[src/rtl/mem_port_arbiter_if.sv]
// Bus bundle of mem_port_arbiter: fetch port, data port, memory macro side and busy flag.
// The arbiter connects through the slave modport and its environment through master.
interface mem_port_arbiter_if #(
    parameter int ADDR_W = 32,
    parameter int DATA_W = 32
);
    logic                  if_req;
    logic [ADDR_W-1:0]     if_addr;
    logic                  if_kill;
    logic                  if_gnt;
    logic                  if_rvalid;
    logic [DATA_W-1:0]     if_rdata;

    logic                  d_req;
    logic                  d_we;
    logic [ADDR_W-1:0]     d_addr;
    logic [DATA_W-1:0]     d_wdata;
    logic [DATA_W/8-1:0]   d_wstrb;
    logic                  d_gnt;
    logic                  d_rvalid;
    logic [DATA_W-1:0]     d_rdata;

    logic                  mem_en;
    logic                  mem_we;
    logic [ADDR_W-1:0]     mem_addr;
    logic [DATA_W-1:0]     mem_wdata;
    logic [DATA_W/8-1:0]   mem_wstrb;
    logic [DATA_W-1:0]     mem_rdata;

    logic                  arb_busy;

    modport slave (
        input  if_req, if_addr, if_kill,
        input  d_req, d_we, d_addr, d_wdata, d_wstrb,
        input  mem_rdata,
        output if_gnt, if_rvalid, if_rdata,
        output d_gnt, d_rvalid, d_rdata,
        output mem_en, mem_we, mem_addr, mem_wdata, mem_wstrb,
        output arb_busy
    );

    modport master (
        output if_req, if_addr, if_kill,
        output d_req, d_we, d_addr, d_wdata, d_wstrb,
        output mem_rdata,
        input  if_gnt, if_rvalid, if_rdata,
        input  d_gnt, d_rvalid, d_rdata,
        input  mem_en, mem_we, mem_addr, mem_wdata, mem_wstrb,
        input  arb_busy
    );
endinterface

[src/rtl/mem_port_arbiter.sv]
// Shares one fixed-latency single-port RAM between instruction fetch and data access,
// one transaction in flight. Optional wait-cycle counters: define ARB_PERF_CNT_EN.
module mem_port_arbiter #(
    parameter int ADDR_W     = 32,
    parameter int DATA_W     = 32,
    parameter int MEM_LAT    = 2,
    parameter int STARVE_MAX = 4
) (
    input  logic                clk,
    input  logic                reset,
    mem_port_arbiter_if.slave   bus
`ifdef ARB_PERF_CNT_EN
    ,
    output logic [31:0]         perf_if_wait,
    output logic [31:0]         perf_d_wait
`endif
);

    typedef enum logic {
        OWN_FETCH = 1'b0,
        OWN_DATA  = 1'b1
    } owner_e;

    localparam logic [3:0] LAT  = 4'(MEM_LAT);
    localparam logic [3:0] SMAX = 4'(STARVE_MAX);

    logic [3:0] cnt_q, cnt_d;
    logic [3:0] starve_q, starve_d;
    owner_e     owner_q, owner_d;
    logic       killed_q, killed_d;
    logic       store_q, store_d;

    logic              eligible, fetch_wins, if_gnt, d_gnt, issue, resp;
    logic [ADDR_W-1:0] issue_addr;
    logic [DATA_W-1:0] zero_data;

    // Outputs are forced low while reset is held so that every output reads 0 in reset.
    always_comb begin
        // NOTE: every always_comb output gets a default first so no path can infer a latch.
        zero_data  = '0;
        eligible   = !reset && (cnt_q <= 4'd1);
        fetch_wins = bus.if_req && (!bus.d_req || (starve_q == SMAX));
        if_gnt     = eligible && fetch_wins;
        d_gnt      = eligible && bus.d_req && !fetch_wins;
        issue      = if_gnt || d_gnt;
        resp       = !reset && (cnt_q == 4'd1);
        issue_addr = '0;
        if (d_gnt) begin
            issue_addr = bus.d_addr;
        end else if (if_gnt) begin
            issue_addr = bus.if_addr;
        end
    end

    assign bus.if_gnt    = if_gnt;
    assign bus.d_gnt     = d_gnt;
    assign bus.mem_en    = issue;
    assign bus.mem_we    = d_gnt && bus.d_we;
    assign bus.mem_addr  = issue_addr;
    assign bus.mem_wdata = d_gnt ? bus.d_wdata : zero_data;
    assign bus.mem_wstrb = d_gnt ? bus.d_wstrb : '0;
    assign bus.arb_busy  = !reset && (cnt_q != 4'd0);

    assign bus.d_rvalid  = resp && (owner_q == OWN_DATA);
    assign bus.d_rdata   = (bus.d_rvalid && !store_q) ? bus.mem_rdata : zero_data;
    // A kill arriving in the response cycle itself still suppresses the response.
    assign bus.if_rvalid = resp && (owner_q == OWN_FETCH) && !killed_q && !bus.if_kill;
    assign bus.if_rdata  = bus.if_rvalid ? bus.mem_rdata : zero_data;

    always_comb begin
        cnt_d    = cnt_q;
        owner_d  = owner_q;
        killed_d = killed_q;
        store_d  = store_q;
        starve_d = starve_q;
        if (issue) begin
            cnt_d    = LAT;
            owner_d  = d_gnt ? OWN_DATA : OWN_FETCH;
            store_d  = d_gnt && bus.d_we;
            killed_d = if_gnt && bus.if_kill;
        end else if (cnt_q != 4'd0) begin
            cnt_d = cnt_q - 4'd1;
            if (owner_q == OWN_FETCH && bus.if_kill) begin
                killed_d = 1'b1;
            end
        end
        if (!bus.if_req || if_gnt) begin
            starve_d = 4'd0;
        end else if (d_gnt && (starve_q != SMAX)) begin
            starve_d = starve_q + 4'd1;
        end
    end

    always_ff @(posedge clk) begin
        // NOTE: sequential state uses non-blocking assignments so all registers update together.
        if (reset) begin
            cnt_q    <= 4'd0;
            starve_q <= 4'd0;
            owner_q  <= OWN_FETCH;
            killed_q <= 1'b0;
            store_q  <= 1'b0;
        end else begin
            cnt_q    <= cnt_d;
            starve_q <= starve_d;
            owner_q  <= owner_d;
            killed_q <= killed_d;
            store_q  <= store_d;
        end
    end

`ifdef ARB_PERF_CNT_EN
    logic [31:0] perf_if_q, perf_if_d;
    logic [31:0] perf_d_q, perf_d_d;

    always_comb begin
        perf_if_d = perf_if_q;
        perf_d_d  = perf_d_q;
        if (bus.if_req && !if_gnt && (perf_if_q != 32'hFFFF_FFFF)) begin
            perf_if_d = perf_if_q + 32'd1;
        end
        if (bus.d_req && !d_gnt && (perf_d_q != 32'hFFFF_FFFF)) begin
            perf_d_d = perf_d_q + 32'd1;
        end
    end

    always_ff @(posedge clk) begin
        if (reset) begin
            perf_if_q <= 32'd0;
            perf_d_q  <= 32'd0;
        end else begin
            perf_if_q <= perf_if_d;
            perf_d_q  <= perf_d_d;
        end
    end

    assign perf_if_wait = perf_if_q;
    assign perf_d_wait  = perf_d_q;
`endif

endmodule

[src/flat_wrapper.sv]
// flat-port wrapper written by rule: the top's interface ports become plain ports
module mem_port_arbiter_flat 
#(
    parameter int ADDR_W     = 32,
    parameter int DATA_W     = 32,
    parameter int MEM_LAT    = 2,
    parameter int STARVE_MAX = 4
)
  (clk, reset, bus_if_req, bus_if_addr, bus_if_kill, bus_d_req, bus_d_we, bus_d_addr, bus_d_wdata, bus_d_wstrb, bus_mem_rdata, bus_if_gnt, bus_if_rvalid, bus_if_rdata, bus_d_gnt, bus_d_rvalid, bus_d_rdata, bus_mem_en, bus_mem_we, bus_mem_addr, bus_mem_wdata, bus_mem_wstrb, bus_arb_busy);
  mem_port_arbiter_if #(.ADDR_W(ADDR_W), .DATA_W(DATA_W)) bus_i ();
  input  logic clk;
  input  logic reset;
  input wire logic [$bits(bus_i.if_req)-1:0] bus_if_req;
  input wire logic [$bits(bus_i.if_addr)-1:0] bus_if_addr;
  input wire logic [$bits(bus_i.if_kill)-1:0] bus_if_kill;
  input wire logic [$bits(bus_i.d_req)-1:0] bus_d_req;
  input wire logic [$bits(bus_i.d_we)-1:0] bus_d_we;
  input wire logic [$bits(bus_i.d_addr)-1:0] bus_d_addr;
  input wire logic [$bits(bus_i.d_wdata)-1:0] bus_d_wdata;
  input wire logic [$bits(bus_i.d_wstrb)-1:0] bus_d_wstrb;
  input wire logic [$bits(bus_i.mem_rdata)-1:0] bus_mem_rdata;
  output wire logic [$bits(bus_i.if_gnt)-1:0] bus_if_gnt;
  output wire logic [$bits(bus_i.if_rvalid)-1:0] bus_if_rvalid;
  output wire logic [$bits(bus_i.if_rdata)-1:0] bus_if_rdata;
  output wire logic [$bits(bus_i.d_gnt)-1:0] bus_d_gnt;
  output wire logic [$bits(bus_i.d_rvalid)-1:0] bus_d_rvalid;
  output wire logic [$bits(bus_i.d_rdata)-1:0] bus_d_rdata;
  output wire logic [$bits(bus_i.mem_en)-1:0] bus_mem_en;
  output wire logic [$bits(bus_i.mem_we)-1:0] bus_mem_we;
  output wire logic [$bits(bus_i.mem_addr)-1:0] bus_mem_addr;
  output wire logic [$bits(bus_i.mem_wdata)-1:0] bus_mem_wdata;
  output wire logic [$bits(bus_i.mem_wstrb)-1:0] bus_mem_wstrb;
  output wire logic [$bits(bus_i.arb_busy)-1:0] bus_arb_busy;
  assign bus_i.if_req = bus_if_req;
  assign bus_i.if_addr = bus_if_addr;
  assign bus_i.if_kill = bus_if_kill;
  assign bus_i.d_req = bus_d_req;
  assign bus_i.d_we = bus_d_we;
  assign bus_i.d_addr = bus_d_addr;
  assign bus_i.d_wdata = bus_d_wdata;
  assign bus_i.d_wstrb = bus_d_wstrb;
  assign bus_i.mem_rdata = bus_mem_rdata;
  assign bus_if_gnt = bus_i.if_gnt;
  assign bus_if_rvalid = bus_i.if_rvalid;
  assign bus_if_rdata = bus_i.if_rdata;
  assign bus_d_gnt = bus_i.d_gnt;
  assign bus_d_rvalid = bus_i.d_rvalid;
  assign bus_d_rdata = bus_i.d_rdata;
  assign bus_mem_en = bus_i.mem_en;
  assign bus_mem_we = bus_i.mem_we;
  assign bus_mem_addr = bus_i.mem_addr;
  assign bus_mem_wdata = bus_i.mem_wdata;
  assign bus_mem_wstrb = bus_i.mem_wstrb;
  assign bus_arb_busy = bus_i.arb_busy;
  mem_port_arbiter #(.ADDR_W(ADDR_W), .DATA_W(DATA_W), .MEM_LAT(MEM_LAT), .STARVE_MAX(STARVE_MAX)) u_core (.clk(clk), .reset(reset), .bus(bus_i));
endmodule
[config.mk]
export PLATFORM = asap7
export DESIGN_NAME = mem_port_arbiter_flat
export DESIGN_NICKNAME = d
export VERILOG_FILES = /design/src/rtl/mem_port_arbiter_if.sv /design/src/rtl/mem_port_arbiter.sv /design/src/flat_wrapper.sv
export SDC_FILE = /design/constraint.sdc
export NUM_CORES = 1
export LEC_CHECK = 0
export BUFFER_PORTS_ARGS = -buffer_cell BUFx2_ASAP7_75t_R
export CAP_MARGIN = 10
export CORE_UTILIZATION = 35
export CORNER = TC
export CTS_CLUSTER_DIAMETER = 10
export DETAILED_ROUTE_END_ITERATION = 7
export PLACE_DENSITY = 0.89
export SKIP_LAST_GASP = 1
export SLEW_MARGIN = 5
export SYNTH_ARGS = -nofsm -noshare
export SYNTH_HDL_FRONTEND = slang
export SYNTH_SLANG_ARGS = --single-unit
[constraint.sdc]
# times in ps, capacitances in fF
create_clock -name clk -period 410 [get_ports clk]
set_input_delay 61.5 -clock clk [delete_from_list [all_inputs] [get_ports clk]]
set_output_delay 61.5 -clock clk [all_outputs]
set_load 3 [all_outputs]
## After elaboration in Yosys (flattened, before gate mapping)

Index checks and enable logic that the tools add are counted.

| cells by class | value |
|---|---|
| equality and inequality tests | 3 |
| add/subtract/negate cells | 2 |
| magnitude comparators | 1 |
| bitwise gates (word level) | 1 |
| muxes and demuxes | 12 |
| reductions and logical operators | 32 |

Operators with widths:

| operator | number |
|---|---|
| $mux 32 | 5 |
| $logic_and 1x1->1 | 16 |
| $logic_not 1->1 | 7 |
| $add 4x1->4 const B | 1 |
| $eq 4x1->1 const B | 1 |
| $eq 4x3->1 const B | 1 |
| $le 4x1->1 const B | 1 |
| $mux 1 | 4 |
| $mux 2 | 2 |
| $mux 4 | 1 |
| $ne 4x3->1 const B | 1 |
| $reduce_bool 2->1 | 2 |
| $reduce_bool 4->1 | 1 |
| $reduce_or 2->1 | 2 |
| $sub 4x1->4 const B | 1 |
| $logic_or 1x1->1 | 3 |
| $reduce_and 2->1 | 1 |
| $not 1->1 | 1 |

| storage, ports and cells | value |
|---|---|
| output and inout port bits | 139 |
| input port bits | 138 |
| logic and storage cells | 57 |
| flip-flop bits (word level) | 11 |

## Longest topological paths before layout

Gate-level depths: netlist of the first run.

| logic depth | value |
|---|---|
| depth after elaboration | 8 |
| mapped depth | 7 |
| mapped depth without buffers | 5 |

## Least setup slack after synthesis of the first run

Ideal clock, no wire load.

| path | value |
|---|---|
| path kind | flip-flop to output port |
| from | register u_core.cnt_q[2] |
| to | output bus_mem_addr[0] |
| data arrival time | 233.2 ps |
| data required time | 348.5 ps |
| stages on the path, launching flop included | 6 |
| slack | 115.3 ps |
| buffers on the path | 1 |
| cell sequence | DFFHQNx1 NAND3x1 OR3x1 AOI21x1 BUFx3 AO22x2 |

| between the ends | value |
|---|---|
| longest elaborated chain between the ends | 5 |
| elaborated cells on any way between the ends | 7 |
| those cells by class | order compare: 1; mux: 2; reduce/logical: 4 |

Ends and longest elaborated chain:

| item | line | RTL |
|---|---|---|
| start: declaration | mem_port_arbiter.sv:27 | `logic [3:0] cnt_q, cnt_d;` |
| start signal: assignment | mem_port_arbiter.sv:103 | `cnt_q <= cnt_d;` |
| $le 4x1->1 (*) | mem_port_arbiter.sv:41 | `eligible = !reset && (cnt_q <= 4'd1);` |
| $logic_and 1x1->1 (*) | mem_port_arbiter.sv:41 |  |
| $logic_and 1x1->1, on equally long branches | mem_port_arbiter.sv:43, mem_port_arbiter.sv:44 |  |
| $mux 32 or $logic_and 1x1->1 (tied branches) | mem_port_arbiter.sv:50, mem_port_arbiter.sv:44 |  |
| $mux 32 (*) | mem_port_arbiter.sv:48 | `if (d_gnt) begin` |
| end: declaration | flat_wrapper.sv:30 | `output wire logic [$bits(bus_i.mem_addr)-1:0] bus_mem_addr;` |

Every way passes the cells marked *; elsewhere a longest branch is shown, timed or not.

## Final worst setup path of the first run

| path | value |
|---|---|
| from | register u_core.cnt_q[2] |
| to | output bus_mem_addr[25] |

Same word-level chain as after synthesis.

==> impl_metrics.tcl, run 1 <==
set metrics [dict create \
    outcome "completed" \
    cp.arrival_ps 332 \
    area_growth_pct 89.0 \
    dp_hpwl_um 1060 \
    power_frac_comb_pct 74.8 \
    holdBufCountCts 0 \
    max_clock_freq_mhz 2540 \
    synth_comb_area_leader "simple AND/OR/NAND/NOR gates" \
    postSynthCellCount 215 \
    cts_buffers 3 \
    core_area_um2 66.0 \
    cts_root_buf "BUFx2" \
    n_antenna_cell 0 \
    clk_path_buf_depth 2 \
    ys_seq_area_share_pct 13.7 \
    routed_via_density 6.03 \
    synth_top_area_share_pct 38.8 \
    p_leak_nw 51.2 \
    final_common_cell "BUFx2" \
    fin_util_pct 67.2 \
    drt_iter0_markers 65 \
    yosysTopAreaCell "AND2x2" \
    gp_congestion 0.605 \
    syn_avg_cell_area_um2 0.109 \
    worstPathRequired_ps 349 \
    vias 3263 \
    die_height_um 10.2 \
    first_global_vias 3148 \
    grt_max_degree 72 \
    slew_viol_final 0 \
    fp-row-count 30 \
    synth_fp_nets 353 \
    clock_skew_ps 2.34 \
    postRouteWirelength_um 1200 \
    drc_errors 0 \
    pwr-share-seq_pct 18.0 \
    die_area_um2 104 \
    grt_usage_pct 13.0 \
    fin_tns_setup_ps 0 \
    power.total_uw 288 \
    clk_pin_slew_ps 22 \
    synth_area_leaders "AND2x2 39%, AO22x2 20%, DFFHQNx1 14%" \
    grt_pass1_wl_um 1640 \
    crit_path_end_kind "output port" \
    power_switching_uw 129 \
    synth_xor_area_share_pct 1.37 \
    wl_per_cell_um 2.22 \
    hp-class "in2reg" \
    p_per_area_nw_per_um2 6490 \
    die_width_um 10.2 \
    ant_nets 0 \
    setup_viol 0 \
    postCtsSetupRepairBufs 0 \
    cts_tree "built" \
    io_pins 277 \
    critPathLaunchType "flop" \
    finalNetCount 620 \
    synth_compound_area_share_pct 25.1 \
    ctsResizeCount 0 \
    cap_violations 0 \
    layout-drive-gt1-share_pct 88.6 \
    clkSinkCount 11 \
    period_minus_slack_ps 394 \
    critPathMaxFanout 71 \
    finalCritPeriodShare_pct 96.0 \
    hold_viol 0 \
    clock_power_share_pct 7.2 \
    start_util_pct 35.5 \
    synthesis.area_um2 23.5 \
    overflow 0 \
    synthSimpleGateAreaFrac_pct 50.7 \
    relSlewSlack_pct 66.0 \
    synthAdderAreaFrac_pct 0 \
    port-buffer-count 276 \
    swShare_pct 44.9 \
    intPower_uw 159 \
    critPathKind "reg2out" \
    rsz0062_at_grt "false" \
    layout_common_cells "280 x BUFx2, 104 x AND2x2, 32 x AO22x2" \
    clock_latency_ps 40 \
    ir_drop_v 0.00138 \
    firstDrtPassIters 4 \
    htree_levels 1 \
    synth.distinct_cells 26 \
    worst_pin_slew_ps 109 \
    ys_warn_count 1 \
    synth_seq_cells 11 \
]
flip-flops by register name, summed over array words and instances (netlist names):
signal	flops
u_core.cnt_q	4
u_core.killed_q	1
u_core.owner_q	1
u_core.starve_q	4
u_core.store_q	1
critical path: stages (launching register included):
cell and delay (ps):
DFFHQNx1 70, NAND3x1 31, OR3x1 47, AOI21x1 20, BUFx6f 45, AO22x2 40, BUFx2 24
per-stage QoR:
step / cells / hold slack, ps / area, µm² / setup slack [ps]
final: 541 / 40.8 / 44.4 / 16.5
after global routing: 541 / 40.9 / 44.4 / 5.49
after detailed placement: 537 / 69.5 / 44.1 / 57.9
after global placement: 537 / 68.9 / 44.1 / 65.7
after CTS: 541 / 41.2 / 44.4 / 19.8
after floorplan: 215 / 63.6 / 23.5 / 115
power by group through the flow:
stage	clock network (mW)	logic, mW	registers (mW)
after floorplan	0	0.146	0.0520
after global placement	0	0.214	0.0528
after detailed placement	0	0.216	0.0531
after CTS	0.0207	0.216	0.0518
after global routing	0.0219	0.224	0.0523
final	0.0207	0.215	0.0518
cell usage after synthesis:
cell / number
BUFx4f: 3
BUFx3: 10
OR3x1: 4
BUFx2: 3
INVx1: 11
OAI21x1: 4
AND3x1: 5
OR5x1: 1
INVx4: 1
OA211x2: 2
AND5x2: 1
NOR2x1: 5
OR2x2: 1
AND5x1: 2
AO32x1: 2
DFFHQNx1: 11
AND2x2: 104
AND4x1: 3
OR4x1: 2
AOI211x1: 1
NAND2x1: 2
XNOR2x2: 2
BUFx6f: 1
NAND3x1: 1
AOI21x1: 1
AO22x2: 32
metal layers:
metal  wire [µm]  global-route usage [%]  share of wire (%)
M5           145                    6.59                 12
M7             0                       0                  0
M3           465                    23.3                 39
M4           242                    12.1                 20
M2           345                    22.6                 29
M6             0                       0                  0
final timing paths:
path	start	endpoint	slack, ps	depth (start not counted)
min reg2reg	u_core.store_q	u_core.store_q	69	2
max reg2reg	u_core.cnt_q[2]	u_core.store_q	139	5
min	bus_d_we	u_core.store_q	41	2
max	u_core.cnt_q[2]	bus_mem_addr[25]	16	6
area by class of cell:
type                       instances  area [µm²]
clock buffer                       4       0.292
fill                             402        21.7
inverter                          12       0.569
multi-input combinational        175        18.1
sequential                        11        3.21
tap                               60        1.75
timing repair buffer             279        20.4
cell families after synthesis:
family                 Yosys count
AO/OA/AOI/OAI                   42
flip-flops                      11
buffers and inverters           29
AND/OR/NAND/NOR                131
XOR/XNOR                         2
Note: power is estimated with default switching activity, not from simulation.
==> inputs of run 2 (changes only) <==
- HOLD_SLACK_MARGIN: unset -> 3.0
- REMOVE_ABC_BUFFERS: unset -> 1
==> run 2 against run 1 <==
Design area about the same. Largest power group unchanged. Cell count grew 0.18%. Combinational power about the same. Critical path type unchanged. Register-to-register slack improved by 11 ps. Core utilization barely moved. Clock power is essentially flat.
==> impl_metrics.tcl, run 2 (synthesis results as in run 1) <==
set metrics [dict create \
    outcome "completed" \
    die_height_um 10.2 \
    die_area_um2 104 \
    finalNetCount 621 \
    finalCritPeriodShare_pct 97.7 \
    crit_path_end_kind "output port" \
    overflow 0 \
    ir_drop_v 0.00172 \
    grt_pass1_wl_um 1630 \
    p_per_area_nw_per_um2 6480 \
    vias 3311 \
    setup_viol 0 \
    wl_per_cell_um 2.16 \
    port-buffer-count 276 \
    routed_via_density 6.11 \
    reg_top3 "u_core.cnt_q (4), u_core.starve_q (4)" \
    path_cells "NAND3x1 > OR3x1 > AOI21x1 > BUFx3 > AO22x2 > BUFx2" \
    cp.arrival_ps 339 \
    io_pins 277 \
    grt_usage_pct 12.6 \
    max_clock_freq_mhz 2500 \
    postCtsSetupRepairBufs 0 \
    first_global_vias 3138 \
    critPathLaunchType "flop" \
    clk_pin_slew_ps 21 \
    area_growth_pct 89.1 \
    cts_tree "built" \
    period_minus_slack_ps 401 \
    slowest_stage "DFFHQNx1" \
    die_width_um 10.2 \
    n_antenna_cell 0 \
    gp_congestion 0.659 \
    drc_errors 0 \
    hold_viol 0 \
    clock_latency_ps 41 \
    clock_skew_ps 2.80 \
    holdBufCountCts 0 \
    grt_max_degree 43 \
    drt_iter0_markers 60 \
    fin_cells 542 \
    p_leak_nw 51.2 \
    reg2reg_depth 5 \
    slowest_delay_ps 69 \
    fin_util_pct 67.2 \
    dp.cells 538 \
    layout-drive-gt1-share_pct 88.6 \
    hp-class "in2reg" \
    holdPathStages 2 \
    postRouteWirelength_um 1170 \
    firstDrtPassIters 4 \
    htree_levels 1 \
    fillCellCount 362 \
    core_area_um2 66.0 \
    relSlewSlack_pct 65.1 \
    clk_path_buf_depth 2 \
    dp_hpwl_um 1030 \
    ctsResizeCount 0 \
    cts_buffers 3 \
    rsz0062_at_grt "false" \
    fp-row-count 30 \
    worstPathRequired_ps 349 \
    clkSinkCount 11 \
    final_common_cell "BUFx2" \
    layout_common_cells "280 x BUFx2, 104 x AND2x2, 32 x AO22x2" \
    critPathKind "reg2out" \
    critPathMaxFanout 42 \
    cts_root_buf "BUFx2" \
    start_util_pct 35.5 \
    worst_pin_slew_ps 112 \
    slew_viol_final 0 \
    ant_nets 0 \
    cap_violations 0 \
]
-- run 2: cell types whose count changed in the layout (fill, tap and decap cells not counted), sizes merged --
cell | previous run | this run
BUF | 283 | 284
-- run 2: routing by layer --
metal	GRT usage [%]	wire, µm	vias to the layer above
M3	19.8	420	397
M7	0	0	-
M5	8.06	150	0
M1	-	-	1262
M4	11.7	260	166
M2	24.1	339	1486
M6	0	0	0
-- run 2: final timing paths --
| check | from | to | slack [ps] |
|---|---|---|---|
| max | u_core.cnt_q[2] | bus_mem_addr[25] | 9 |
| max reg2reg | u_core.cnt_q[2] | u_core.store_q | 150 |
| min reg2reg | u_core.store_q | u_core.store_q | 69 |
| min | bus_d_we | u_core.store_q | 41 |
-- run 2: metrics by stage --
stage | hold WS [ps] | power [mW] | worst slack [ps] | TNS, ps | area (µm²)
2_1_floorplan | 57.2 | 0.190 | -29.4 | -1589 | 21.9
4_1_cts | 41.1 | 0.288 | 18.3 | 0 | 44.4
5_1_grt | 41.0 | 0.298 | 3.74 | 0 | 44.4
3_3_place_gp | 68.2 | 0.267 | 61.9 | 0 | 44.1
6_report | 41.5 | 0.288 | 9.28 | 0 | 44.4
3_5_place_dp | 69.7 | 0.268 | 59.4 | 0 | 44.1
-- run 2: critical path, delay by kind of cell (launching register included) --
family	cells	cell delay [ps]
and+or+nand+nor	2	78
DFF	1	69
buffers and inverters	2	74
AOI/OAI and AO/OA	2	63
-- run 2: power breakdown --
group	leakage (nW)	internal [mW]	switching, mW	total [mW]
clock	0.273	0.00987	0.0105	0.0204
combinational	48.5	0.105	0.110	0.216
sequential	2.44	0.0434	0.00818	0.0516
-- run 2: layout make-up --
| type | count | area (µm²) | share of cell area [%] |
|---|---|---|---|
| Tap cell | 60 | 1.75 | 3.94 |
| Sequential cell | 11 | 3.21 | 7.22 |
| Inverter | 12 | 0.569 | 1.28 |
| Clock buffer | 4 | 0.292 | 0.657 |
| Multi-Input combinational cell | 175 | 18.1 | 40.8 |
| Timing Repair Buffer | 280 | 20.5 | 46.1 |
